===== config.mk =====
export PLATFORM = ihp-sg13g2
export DESIGN_NAME = mips_cpu_dmem_bridge
export DESIGN_NICKNAME = d
export VERILOG_FILES = /design/src/rtl/mips_cpu_dmem_bridge.sv
export SDC_FILE = /design/constraint.sdc
export NUM_CORES = 1
export LEC_CHECK = 0
export ABC_AREA = 1
export CORE_UTILIZATION = 50
export CTS_CLUSTER_DIAMETER = 120
export DETAILED_ROUTE_END_ITERATION = 8
export DONT_BUFFER_PORTS = 1
export PLACE_DENSITY = 0.68
export SLEW_MARGIN = 20
export SYNTH_ARGS = -nofsm -noshare
export SYNTH_HDL_FRONTEND = slang
export SYNTH_SLANG_ARGS = --single-unit

===== constraint.sdc =====
create_clock -name clk -period 2.24 [get_ports clk]
set_clock_uncertainty 0.15 [all_clocks]
set_input_delay 0.672 -clock clk [delete_from_list [all_inputs] [get_ports clk]]
set_output_delay 0.672 -clock clk [all_outputs]
set_load 0.05 [all_outputs]

===== src/rtl/mips_cpu_dmem_bridge.sv =====
// Bridges the CPU's single-cycle data port onto a wait-request memory bus, stalling the CPU via clk_enable.
// Optional statistics counters are compiled in with `define MIPS_DMEM_BRIDGE_STATS_EN.
module mips_cpu_dmem_bridge #(
   parameter int TIMEOUT = 256,
   parameter int CNT_W   = 16
) (
   input  logic             clk,
   input  logic             reset,
   input  logic [31:0]      cpu_address,
   input  logic             cpu_read,
   input  logic             cpu_write,
   input  logic [31:0]      cpu_writedata,
   output logic [31:0]      cpu_readdata,
   output logic             cpu_clk_enable,
   output logic [31:0]      avm_address,
   output logic             avm_read,
   output logic             avm_write,
   output logic [31:0]      avm_writedata,
   output logic [3:0]       avm_byteenable,
   input  logic [31:0]      avm_readdata,
   input  logic             avm_waitrequest,
   output logic             bus_error
`ifdef MIPS_DMEM_BRIDGE_STATS_EN
  ,output logic [CNT_W-1:0] stat_reads,
   output logic [CNT_W-1:0] stat_writes,
   output logic [CNT_W-1:0] stat_stalls
`endif
);

   typedef enum logic [1:0] {S_IDLE, S_BUS, S_DONE} state_t;

   localparam int TO_W = (TIMEOUT > 1) ? $clog2(TIMEOUT + 1) : 1;

   state_t            state_q;
   logic [31:0]       avm_address_q;
   logic [31:0]       avm_writedata_q;
   logic              avm_read_q;
   logic              avm_write_q;
   logic [31:0]       cpu_readdata_q;
   logic              bus_error_q;
   logic [TO_W-1:0]   to_cnt_q;
   logic [TO_W-1:0]   to_cnt_d;
   logic              to_hit;
   logic              cpu_req;

   assign cpu_req  = cpu_read | cpu_write;
   assign to_cnt_d = to_cnt_q + 1'b1;
   // Abort on the wait cycle that would bring the counter up to TIMEOUT.
   assign to_hit   = (TIMEOUT != 0) && (to_cnt_d == TO_W'(TIMEOUT));

   always_ff @(posedge clk) begin
      if (reset) begin
         state_q         <= S_IDLE;
         avm_address_q   <= '0;
         avm_writedata_q <= '0;
         avm_read_q      <= 1'b0;
         avm_write_q     <= 1'b0;
         cpu_readdata_q  <= '0;
         bus_error_q     <= 1'b0;
         to_cnt_q        <= '0;
      end else begin
         case (state_q)
            S_IDLE: begin
               if (cpu_req) begin
                  avm_address_q   <= {cpu_address[31:2], 2'b00};
                  avm_writedata_q <= cpu_writedata;
                  avm_write_q     <= cpu_write;
                  avm_read_q      <= cpu_read & ~cpu_write;
                  to_cnt_q        <= '0;
                  if (cpu_read && cpu_write) bus_error_q <= 1'b1;
                  state_q         <= S_BUS;
               end
            end
            S_BUS: begin
               if (!avm_waitrequest) begin
                  avm_read_q  <= 1'b0;
                  avm_write_q <= 1'b0;
                  if (avm_read_q) cpu_readdata_q <= avm_readdata;
                  state_q     <= S_DONE;
               end else if (to_hit) begin
                  avm_read_q  <= 1'b0;
                  avm_write_q <= 1'b0;
                  to_cnt_q    <= to_cnt_d;
                  bus_error_q <= 1'b1;
                  if (avm_read_q) cpu_readdata_q <= '0;
                  state_q     <= S_DONE;
               end else begin
                  to_cnt_q <= to_cnt_d;
               end
            end
            S_DONE:  state_q <= S_IDLE;
            default: state_q <= S_IDLE;
         endcase
      end
   end

   assign cpu_clk_enable = ((state_q == S_IDLE) && !cpu_req) || (state_q == S_DONE);
   assign cpu_readdata   = cpu_readdata_q;
   assign avm_address    = avm_address_q;
   assign avm_writedata  = avm_writedata_q;
   assign avm_read       = avm_read_q;
   assign avm_write      = avm_write_q;
   assign avm_byteenable = 4'hF;
   assign bus_error      = bus_error_q;

`ifdef MIPS_DMEM_BRIDGE_STATS_EN
   logic [CNT_W-1:0] stat_reads_q;
   logic [CNT_W-1:0] stat_writes_q;
   logic [CNT_W-1:0] stat_stalls_q;
   logic             bus_done;

   // Only transactions the bus acknowledged count; timeouts do not.
   assign bus_done = (state_q == S_BUS) && !avm_waitrequest;

   always_ff @(posedge clk) begin
      if (reset) begin
         stat_reads_q  <= '0;
         stat_writes_q <= '0;
         stat_stalls_q <= '0;
      end else begin
         if (bus_done && avm_read_q && !(&stat_reads_q))
            stat_reads_q <= stat_reads_q + 1'b1;
         if (bus_done && avm_write_q && !(&stat_writes_q))
            stat_writes_q <= stat_writes_q + 1'b1;
         if (!cpu_clk_enable && !(&stat_stalls_q))
            stat_stalls_q <= stat_stalls_q + 1'b1;
      end
   end

   assign stat_reads  = stat_reads_q;
   assign stat_writes = stat_writes_q;
   assign stat_stalls = stat_stalls_q;
`endif

endmodule


Word-level counts from Yosys, hierarchy flattened. Index checks and enable logic that the tools add are counted. W data, S select, Z words.

Register bits: 108. Output and inout bits: 104.

Add/sub/neg operators: 1. Eq/ne operators: 10. Multiplexer cells: 22. Bitwise gates (word level): 3. Reductions and logical operators: 13.

Operator list (number): $mux W32 (4); $mux W9 (2); $pmux W9 S2 (1); $ne A2 B2 Y1 const B (5); $add A9 B1 Y9 const B (1); $eq A9 B9 Y1 const B (1); $mux W1 (8); $mux W2 (3); $pmux W1 S2 (3); $reduce_and A3 Y1 (2); $reduce_and A5 Y1 (1); $pmux W2 S2 (1); $reduce_and A2 Y1 (2); $reduce_and A4 Y1 (1); $reduce_bool A2 Y1 (2); $ne A3 B3 Y1 const B (1); $eq A2 B1 Y1 const B (1); $eq A2 B2 Y1 const B (1); $logic_and A1 B1 Y1 (2); $logic_not A2 Y1 (1); $ne A2 B1 Y1 const B (1); $and A1 B1 Y1 (1); $logic_not A1 Y1 (1); $logic_or A1 B1 Y1 (1); other kinds (2) (2).

Longest topological paths before layout. Gate-level depths: netlist of run 1.

Depth after elaboration: 5. Gate-level depth with buffers: 10. Gate-level depth less buffers: 9.

Least setup slack after synthesis of run 1. No wires, ideal clock.

Path type: input port to output port. Start point: input cpu_read. End point: output cpu_clk_enable. Arrival time: 1.121 ns. Required time: 1.418 ns. Slack: 0.297 ns. Cell stages on the path: 3. Path buffers: 0. Path through: nor2_1 -> inv_1 -> a21oi_1.

Word-level cells in the longest chain between the ends: 4.

RTL lines: from (decl) (RTL line 10) `input logic cpu_read,`; $or A1 B1 Y1 (RTL line 46) `assign cpu_req = cpu_read | cpu_write;`; $logic_not A1 Y1 (RTL line 97) `assign cpu_clk_enable = ((state_q == S_IDLE) && !cpu_req) || (state_q == S_DONE);`; $logic_and A1 B1 Y1 (RTL line 97); $logic_or A1 B1 Y1 (RTL line 97); to (decl) (RTL line 14) `output logic cpu_clk_enable,`.

Every way passes these cells.

Worst setup path in the final report of run 1. Same ends and word-level chain as after synthesis.

==> results of run 1 <==
-- worst paths after layout --
kind / endpoint / slack [ns]
max: cpu_clk_enable / 0.29
min: to_cnt_q[6]$_SDFFE_PP0P_ / 0.15
max reg2reg: cpu_readdata[4]$_SDFFE_PP0P_ / 0.50
min reg2reg: to_cnt_q[6]$_SDFFE_PP0P_ / 0.15
-- layout make-up --
class,instances,area share (%)
inverter,77,4.13
clock buffer,17,3.86
timing repair buffer,50,3.72
multi-input combinational,286,27.8
tie,114,8.16
clock inverter,4,0.215
sequential,108,52.2
-- cells in the mapped netlist, drive strengths merged --
| cell | number | share of area (%) |
|---|---|---|
| a21oi | 110 | 13 |
| nand4 | 2 | 0.24 |
| nand2b | 2 | 0.20 |
| buf | 41 | 4.0 |
| inv | 77 | 4.7 |
| nor2 | 5 | 0.45 |
| nor3 | 7 | 0.80 |
| nand3b | 1 | 0.14 |
| nor2b | 3 | 0.35 |
| and3 | 1 | 0.14 |
| tielo | 1 | 0.082 |
| nand2 | 50 | 5.5 |
| nand3 | 37 | 3.8 |
| o21ai | 66 | 6.7 |
| a221oi | 1 | 0.16 |
| a21o | 1 | 0.14 |
| tiehi | 1 | 0.082 |
| dfrbpq | 108 | 59 |
-- cell families (layout without fill, tap and decap cells) --
family / count (synthesis) / count (layout) / synth area share [%]
AO/OA/AOI/OAI: 178 / 178 / 20.1
buffers and inverters: 118 / 148 / 8.67
flip-flops: 108 / 108 / 59.5
other: 2 / 114 / 0.163
AND/OR/NAND/NOR: 108 / 108 / 11.6
-- worst register-to-register path, delay by kind of cell, from the launching register on --
kind                   cells  stage delay (ns)
AND/OR/NAND/NOR            8             0.97
flip-flops                 1             0.22
buffers and inverters      1             0.23
AO/OA/AOI/OAI              1             0.06
-- registers in the layout, indices dropped and copies added (netlist names) --
register / cells
avm_writedata: 32
cpu_readdata: 32
avm_address: 30
to_cnt_q: 9
state_q: 2
avm_read: 1
avm_write: 1
bus_error: 1
-- power groups by stage --
stage	Clock (mW)	Combinational, mW	Sequential, mW
2_1_floorplan	0	0.232	3.09
3_3_place_gp	0	0.272	3.13
3_5_place_dp	0	0.284	3.13
4_1_cts	1.03	0.286	3.10
5_1_grt	1.10	0.335	3.11
6_report	0.995	0.290	3.09
-- layer usage --
metal / GRT usage (%) / wire, um / part of all wire [%] / vias to the layer above
Metal1: - / - / - / 1942
Metal2: 20.7 / 8990 / 53 / 1591
Metal3: 13.1 / 7850 / 46 / 30
Metal4: 0.289 / 273 / 1.6 / 0
Metal5: 0 / 0 / 0 / -
-- through the flow --
step / cells / setup slack [ns] / util [%] / cell area, um2 / power (mW)
2_1_floorplan: 626 / 0.297 / - / 9710 / 3.32
3_3_place_gp: 635 / 0.311 / 56.9 / 9730 / 3.40
3_5_place_dp: 635 / 0.294 / 56.9 / 9730 / 3.41
4_1_cts: 656 / 0.291 / 59.4 / 10100 / 4.41
5_1_grt: 656 / 0.268 / 59.4 / 10100 / 4.54
6_report: 656 / 0.292 / 59.4 / 10100 / 4.38
==> reports/qor.csv, run 1 <==
metric;value;unit
rsz0062_at_grt;no;
path_max_fanout;3;
wl_per_cell;26.1;um
worstPathArrival;1.13;ns
cts.htree.levels;4;
yosysWarnings;1;
power.density;432;nW/um2
cts_tree;done;
failed_checks;max-fanout violations;
ys_ff_latch;108;
cp_cell_sequence;nor2_1 > inv_1 > a21oi_1 > buf_1;
syn_area;8890;um2
die-area;28300;um2
drv_fanout;1;
worst-path-stages;4;
grt_antenna_before_repair;0;
grt_pass1_vias;3726;
max_freq;513;MHz
ant_nets;0;
hpwlAfterDp;14.0;mm
cp_num_buf_inv;2;
cpPeakStageDelay;0.24;ns
final.period_utilization;86.9;%
drtPass1Iterations;4;
hold_depth;2;
holdWs;0.146;ns
r2r_start;to_cnt_q[0]$_SDFFE_PP0P_;
routed-via-count;3563;
drv_slew;0;
yosysUniqueCellTypes;25;
period_needed;1.95;ns
end_kind;primary output;
final_hold_viol_count;0;
cp-start-kind;primary input;
wirelength;17.1;mm
drive_gt1_share;13.6;%
cp_slowest_cell;buf_1;
pwr-share-comb;6.6;%
detailedRoute.firstIterationViolations;154;
row_count;34;
multi_input_area;2820;um2
ff2ff_path_depth;10;
setup_viol;0;
worstSetupPathType;in2out;
hold_class;reg2reg;
syn_to_final_growth;14.1;%
finalWeightedCongestion;0.533;
n_tap_cell;0;
io_pins;205;
worstMarginPinSlew;0.271;ns
ir_drop;8.73;mV
cts_buffers;17;
switching_power;0.952;mW
ctsResizeCount;0;
fin_tns_setup;0;ns
final_common_cell;tiehi;
grt_max_degree;44;
vias_per_cell;5.43;
insertion_delay;0.33;ns
worstHoldStart;to_cnt_q[6]$_SDFFE_PP0P_;
grt_pass1_wl;26.4;mm
seq_power_share;70.6;%
clk_pin_slew;0.04;ns
register_area;5290;um2
die_x;168;um
drc;0;
maxCapViolations;0;
p_sw_share;21.7;%
hold_buffers;0;
power.share.clock;22.7;%
initial_utilization;52.0;%
die_y;168;um
layout_common_cells;tiehi, dfrbpq_1, inv_1, a21oi_1, o21ai_1;
clock_path_buffers;2;
cp.required;1.42;ns
cts.sinks;108;
root_buffer;buf_4;
outcome;finished with violations;
critical-path-top-delay-family;buffers and inverters;
cts_setup_buffers;0;
intPower;3.43;mW
num_antenna_cells;0;
grt.overflow.total;0;
critPathLaunch;cpu_read;
n_fill_cell;907;
max_slew_margin;89.2;%
portBuffers;0;
syn_avg_cell_area;17.3;um2
fin_nets;755;
p_leak;475;nW
ys_seq_area_share;59.5;%
grt_usage;8.32;%
postSynthCellCount;514;
core_area;17100;um2
Note: power is estimated with default switching activity, not from simulation.
==> run 2, diff against run 1 <==
--- a/config.mk
+++ b/config.mk
@@ -11,6 +11,7 @@
 export DETAILED_ROUTE_END_ITERATION = 8
 export DONT_BUFFER_PORTS = 1
 export PLACE_DENSITY = 0.68
+export RECOVER_POWER = 100
 export SLEW_MARGIN = 20
 export SYNTH_ARGS = -nofsm -noshare
 export SYNTH_HDL_FRONTEND = slang
==> run 2 against run 1 <==
Net effect: clock-buffer cell count unchanged; global-route usage unchanged; power decreased by 0.13%; critical path depth unchanged; clock power about the same; combinational power decreased by 2%; register-to-register slack got worse by 0.07 ns; design area decreased by 1.3%; highest routed layer unchanged; the run still ends with max-fanout violations unresolved; utilization decreased by 0.78 points.
==> reports/qor.csv, run 2 (synthesized netlist as in run 1, its figures left out) <==
metric;value;unit
n_fill_cell;921;
drv_fanout;1;
place_area;9730;um2
hold_class;reg2reg;
switching_power;0.951;mW
cp_cell_sequence;nor2_1 > inv_1 > a21oi_1 > buf_1;
drv_slew;0;
worstPathArrival;1.11;ns
fin_area;10000;um2
core_area;17100;um2
max_freq;518;MHz
cp_num_buf_inv;2;
final_common_cell;tiehi;
critical-path-top-delay-family;buffers and inverters;
utilization;58.6;%
p_sw_share;21.7;%
place_worst_setup_slack;0.294;ns
grt_usage;8.32;%
final.period_utilization;86.2;%
fin_nets;755;
max_slew_margin;89.2;%
cts_setup_buffers;0;
wirelength;17.2;mm
power.density;437;nW/um2
hold_buffers;0;
cp-start-kind;primary input;
cp.required;1.42;ns
ir_drop;8.73;mV
grt_antenna_before_repair;0;
ctsResizeCount;0;
syn_to_final_growth;12.6;%
drive_gt1_share;8.23;%
setup_viol;0;
routed-via-count;3623;
failed_checks;max-fanout violations;
row_count;34;
io_pins;205;
detailedRoute.firstIterationViolations;166;
drtPass1Iterations;4;
grt_pass1_wl;26.4;mm
clk_pin_slew;0.04;ns
die_x;168;um
clock_path_buffers;2;
root_buffer;buf_4;
timing.final.ws_setup;0.309;ns
hpwlAfterDp;14.0;mm
drc;0;
power.share.clock;22.8;%
layout_common_cells;tiehi, dfrbpq_1, a21oi_1, inv_1, o21ai_1;
portBuffers;0;
worstHoldStart;to_cnt_q[6]$_SDFFE_PP0P_;
r2r_start;to_cnt_q[0]$_SDFFE_PP0P_;
n_tap_cell;0;
die-area;28300;um2
holdWs;0.143;ns
fin_tns_setup;0;ns
maxCapViolations;0;
die_y;168;um
insertion_delay;0.34;ns
rsz0062_at_grt;no;
seq_power_share;70.7;%
period_needed;1.93;ns
ant_nets;0;
finalWeightedCongestion;0.533;
p_leak;481;nW
grt.overflow.total;0;
cts.sinks;108;
end_kind;primary output;
initial_utilization;52.0;%
final_hold_viol_count;0;
cpPeakStageDelay;0.23;ns
grt_max_degree;44;
vias_per_cell;5.52;
wl_per_cell;26.2;um
cts_tree;done;
worstMarginPinSlew;0.271;ns
pwr-share-comb;6.5;%
outcome;finished with violations;
grt_pass1_vias;3726;
path_max_fanout;3;
num_antenna_cells;0;
cts_buffers;17;
cts.htree.levels;4;
critPathLaunch;cpu_read;
cp_slowest_cell;buf_1;
intPower;3.42;mW
worstSetupPathType;in2out;
==> run 2: cell count changes in the layout (fill, tap and decap cells not counted) <==
cell and change:
buf_2 -3, nand2_1 +28, buf_4 -1, nor3_1 +1
buf_1 +4, a21oi_1 +2, nand2_2 -28, a21oi_2 -2
nor3_2 -1
==> run 2: worst register-to-register path, delay by kind of cell, from the launching register on <==
kind                   cells  stage delay, ns
AND/OR/NAND/NOR            8            1.07
flip-flops                 1            0.22
buffers and inverters      1            0.18
AO/OA/AOI/OAI              1            0.07
==> run 2: through the flow <==
stage	total power, mW	cells
global placement	3.40	635
detailed placement	3.41	635
floorplan	3.32	626
finish	4.37	656
CTS	4.41	656
global route	4.54	656
==> run 2: area by class of cell <==
cell class,count,area (um2),share of cell area [%]
flip-flops and latches,108,5290,52.8
clock inverters,4,21.8,0.217
repair buffers,50,365,3.64
inverters,77,419,4.19
tie cells,114,827,8.26
clock buffers,17,392,3.91
multi-input cells,286,2700,26.9
==> run 2: path summary, 6_finish.rpt <==
kind	endpoint	slack, ns	depth (start not counted)
worst max-delay path	cpu_clk_enable	0.31	4
worst min register to register	to_cnt_q[6]$_SDFFE_PP0P_	0.14	2
worst min-delay path	to_cnt_q[6]$_SDFFE_PP0P_	0.14	2
worst max register to register	cpu_readdata[4]$_SDFFE_PP0P_	0.43	10
==> run 2: routing by layer <==
metal / up-vias / wire (um) / GRT usage (%)
Metal5: - / 0 / 0
Metal4: 0 / 246 / 0.289
Metal3: 47 / 7950 / 13.1
Metal2: 1639 / 9020 / 20.7
Metal1: 1937 / - / -
==> run 2: power groups by stage <==
| stage | registers, mW | clock network, mW | logic [mW] |
|---|---|---|---|
| floorplan | 3.09 | 0 | 0.232 |
| global placement | 3.13 | 0 | 0.272 |
| detailed placement | 3.13 | 0 | 0.284 |
| CTS | 3.10 | 1.03 | 0.286 |
| global route | 3.11 | 1.10 | 0.328 |
| finish | 3.09 | 0.996 | 0.284 |
==> run 3, diff against run 2 <==
--- a/config.mk
+++ b/config.mk
@@ -6,11 +6,13 @@
 export NUM_CORES = 1
 export LEC_CHECK = 0
 export ABC_AREA = 1
+export CELL_PAD_IN_SITES_DETAIL_PLACEMENT = 1
+export CELL_PAD_IN_SITES_GLOBAL_PLACEMENT = 1
 export CORE_UTILIZATION = 50
 export CTS_CLUSTER_DIAMETER = 120
 export DETAILED_ROUTE_END_ITERATION = 8
 export DONT_BUFFER_PORTS = 1
-export PLACE_DENSITY = 0.68
+export PLACE_DENSITY = 0.85
 export RECOVER_POWER = 100
 export SLEW_MARGIN = 20
 export SYNTH_ARGS = -nofsm -noshare
==> run 3 against run 2 <==
Net effect: the run still ends with max-fanout violations unresolved; maximum frequency increased by 0.35%; design area increased by 0.18%; global-route usage increased by 0.88 points; clock power about the same; final cell count increased by 0.15%; wire length increased by 11%; setup slack improved by 0.0068 ns; register-to-register slack got worse by 0.08 ns; sequential power about the same; power increased by 0.40%; critical path type unchanged; critical endpoint unchanged; largest cell class unchanged.
==> reports/qor.csv, run 3 (synthesized netlist as in run 1, its figures left out) <==
metric;value;unit
dp_cells;636;
power.density;438;nW/um2
hpwlAfterDp;15.7;mm
n_fill_cell;1127;
die_x;168;um
wl_per_cell;29.0;um
final_hold_viol_count;0;
max_freq;520;MHz
layout_common_cells;tiehi, dfrbpq_1, inv_1, a21oi_1, o21ai_1;
ant_nets;0;
switching_power;0.967;mW
critical-path-top-delay-family;buffers and inverters;
cts_setup_buffers;0;
cp_slowest_cell;buf_1;
pwr-share-comb;6.7;%
cpPeakStageDelay;0.22;ns
p_leak;421;nW
drc;0;
initial_utilization;52.0;%
intPower;3.42;mW
core_area;17100;um2
clk_pin_slew;0.04;ns
root_buffer;buf_4;
drtPass1Iterations;4;
die_y;168;um
worstPathArrival;1.10;ns
cp-start-kind;primary input;
cts_buffers;17;
vias_per_cell;5.65;
rsz0062_at_grt;no;
die-area;28300;um2
grt_max_degree;44;
seq_power_share;70.5;%
fin_tns_setup;0;ns
r2r-end;cpu_readdata[12]$_SDFFE_PP0P_;
ctsResizeCount;0;
finalWeightedCongestion;0.553;
hold_depth;2;
r2r_start;to_cnt_q[0]$_SDFFE_PP0P_;
grt_pass1_vias;3906;
syn_to_final_growth;12.8;%
end_kind;primary output;
hold_buffers;0;
n_tap_cell;0;
cts.htree.levels;4;
cp_cell_sequence;nor2_1 > inv_1 > a21oi_1 > buf_1;
drv_slew;0;
min_to;to_cnt_q[6]$_SDFFE_PP0P_;
hold_class;reg2reg;
fin_nets;756;
worstSetupPathType;in2out;
maxCapViolations;0;
multi_input_area;2710;um2
ff2ff_path_depth;10;
register_area;5290;um2
routed-via-count;3711;
holdWs;0.145;ns
cp.required;1.42;ns
grt_pass1_wl;28.8;mm
row_count;34;
power.share.clock;22.7;%
final_common_cell;tiehi;
drive_gt1_share;8.52;%
period_needed;1.92;ns
cp_num_buf_inv;2;
cts.sinks;108;
p_sw_share;22.0;%
worstHoldStart;to_cnt_q[6]$_SDFFE_PP0P_;
detailedRoute.firstIterationViolations;183;
worstMarginPinSlew;0.290;ns
insertion_delay;0.34;ns
r2r_slack;0.35;ns
failed_checks;max-fanout violations;
grt_antenna_before_repair;0;
setup_viol;0;
grt_usage;9.21;%
outcome;finished with violations;
max_slew_margin;88.4;%
instances_no_fill;657;
wirelength;19.0;mm
grt.overflow.total;0;
path_max_fanout;3;
num_antenna_cells;0;
io_pins;205;
ir_drop;6.65;mV
portBuffers;0;
final.period_utilization;85.9;%
cts_tree;done;
clock_path_buffers;2;
drv_fanout;1;
[run 3: final cells by class]
cell class	count	share of cell area (%)
Clock buffer	17	3.91
Clock inverter	4	0.217
Inverter	77	4.18
Multi-Input combinational cell	286	27.0
Sequential cell	108	52.7
Tie cell	114	8.25
Timing Repair Buffer	51	3.71
[run 3: worst reg2reg max path, stage by stage, from the launching register on]
cell	delay, ns
dfrbpq_1	0.22
nand2_2	0.09
nor3_1	0.25
nand3_1	0.22
nor2b_2	0.12
nand3_1	0.20
nand2_2	0.06
nand2_2	0.12
buf_1	0.19
nand2_1	0.07
a21oi_2	0.06
[run 3: metrics by stage]
step / util [%] / cell area [um2] / total power [mW] / setup WS, ns
after global placement: 57.0 / 9730 / 3.40 / 0.313
after CTS: 59.4 / 10100 / 4.43 / 0.308
after detailed placement: 57.0 / 9730 / 3.43 / 0.310
after global routing: 58.7 / 10000 / 4.56 / 0.189
final: 58.7 / 10000 / 4.39 / 0.316
after floorplan: - / 9710 / 3.32 / 0.297
[run 3: layer usage]
layer | track usage [%] | vias up | wire length [um]
Metal4 | 0 | 0 | 209
Metal5 | 0 | - | 0
Metal2 | 23.3 | 1738 | 10300
Metal3 | 14.5 | 30 | 8570
Metal1 | - | 1943 | -
[run 3: power groups by stage]
stage / Clock, mW / Sequential (mW) / Combinational (mW)
after floorplan: 0 / 3.09 / 0.232
after global placement: 0 / 3.13 / 0.274
after detailed placement: 0 / 3.13 / 0.295
after CTS: 1.03 / 3.10 / 0.297
after global routing: 1.11 / 3.11 / 0.342
final: 0.999 / 3.10 / 0.295
[run 3: how the worst max path moves through the flow]
stage | start | endpoint | slack (ns) | cells after the start
after floorplan | cpu_read | cpu_clk_enable | 0.30 | 3
after global placement | cpu_read | cpu_clk_enable | 0.31 | 4
after detailed placement | cpu_read | cpu_clk_enable | 0.31 | 4
after CTS | cpu_read | cpu_clk_enable | 0.31 | 4
after global routing | to_cnt_q[0]$_SDFFE_PP0P_ | cpu_readdata[12]$_SDFFE_PP0P_ | 0.19 | 10
final | cpu_read | cpu_clk_enable | 0.32 | 4
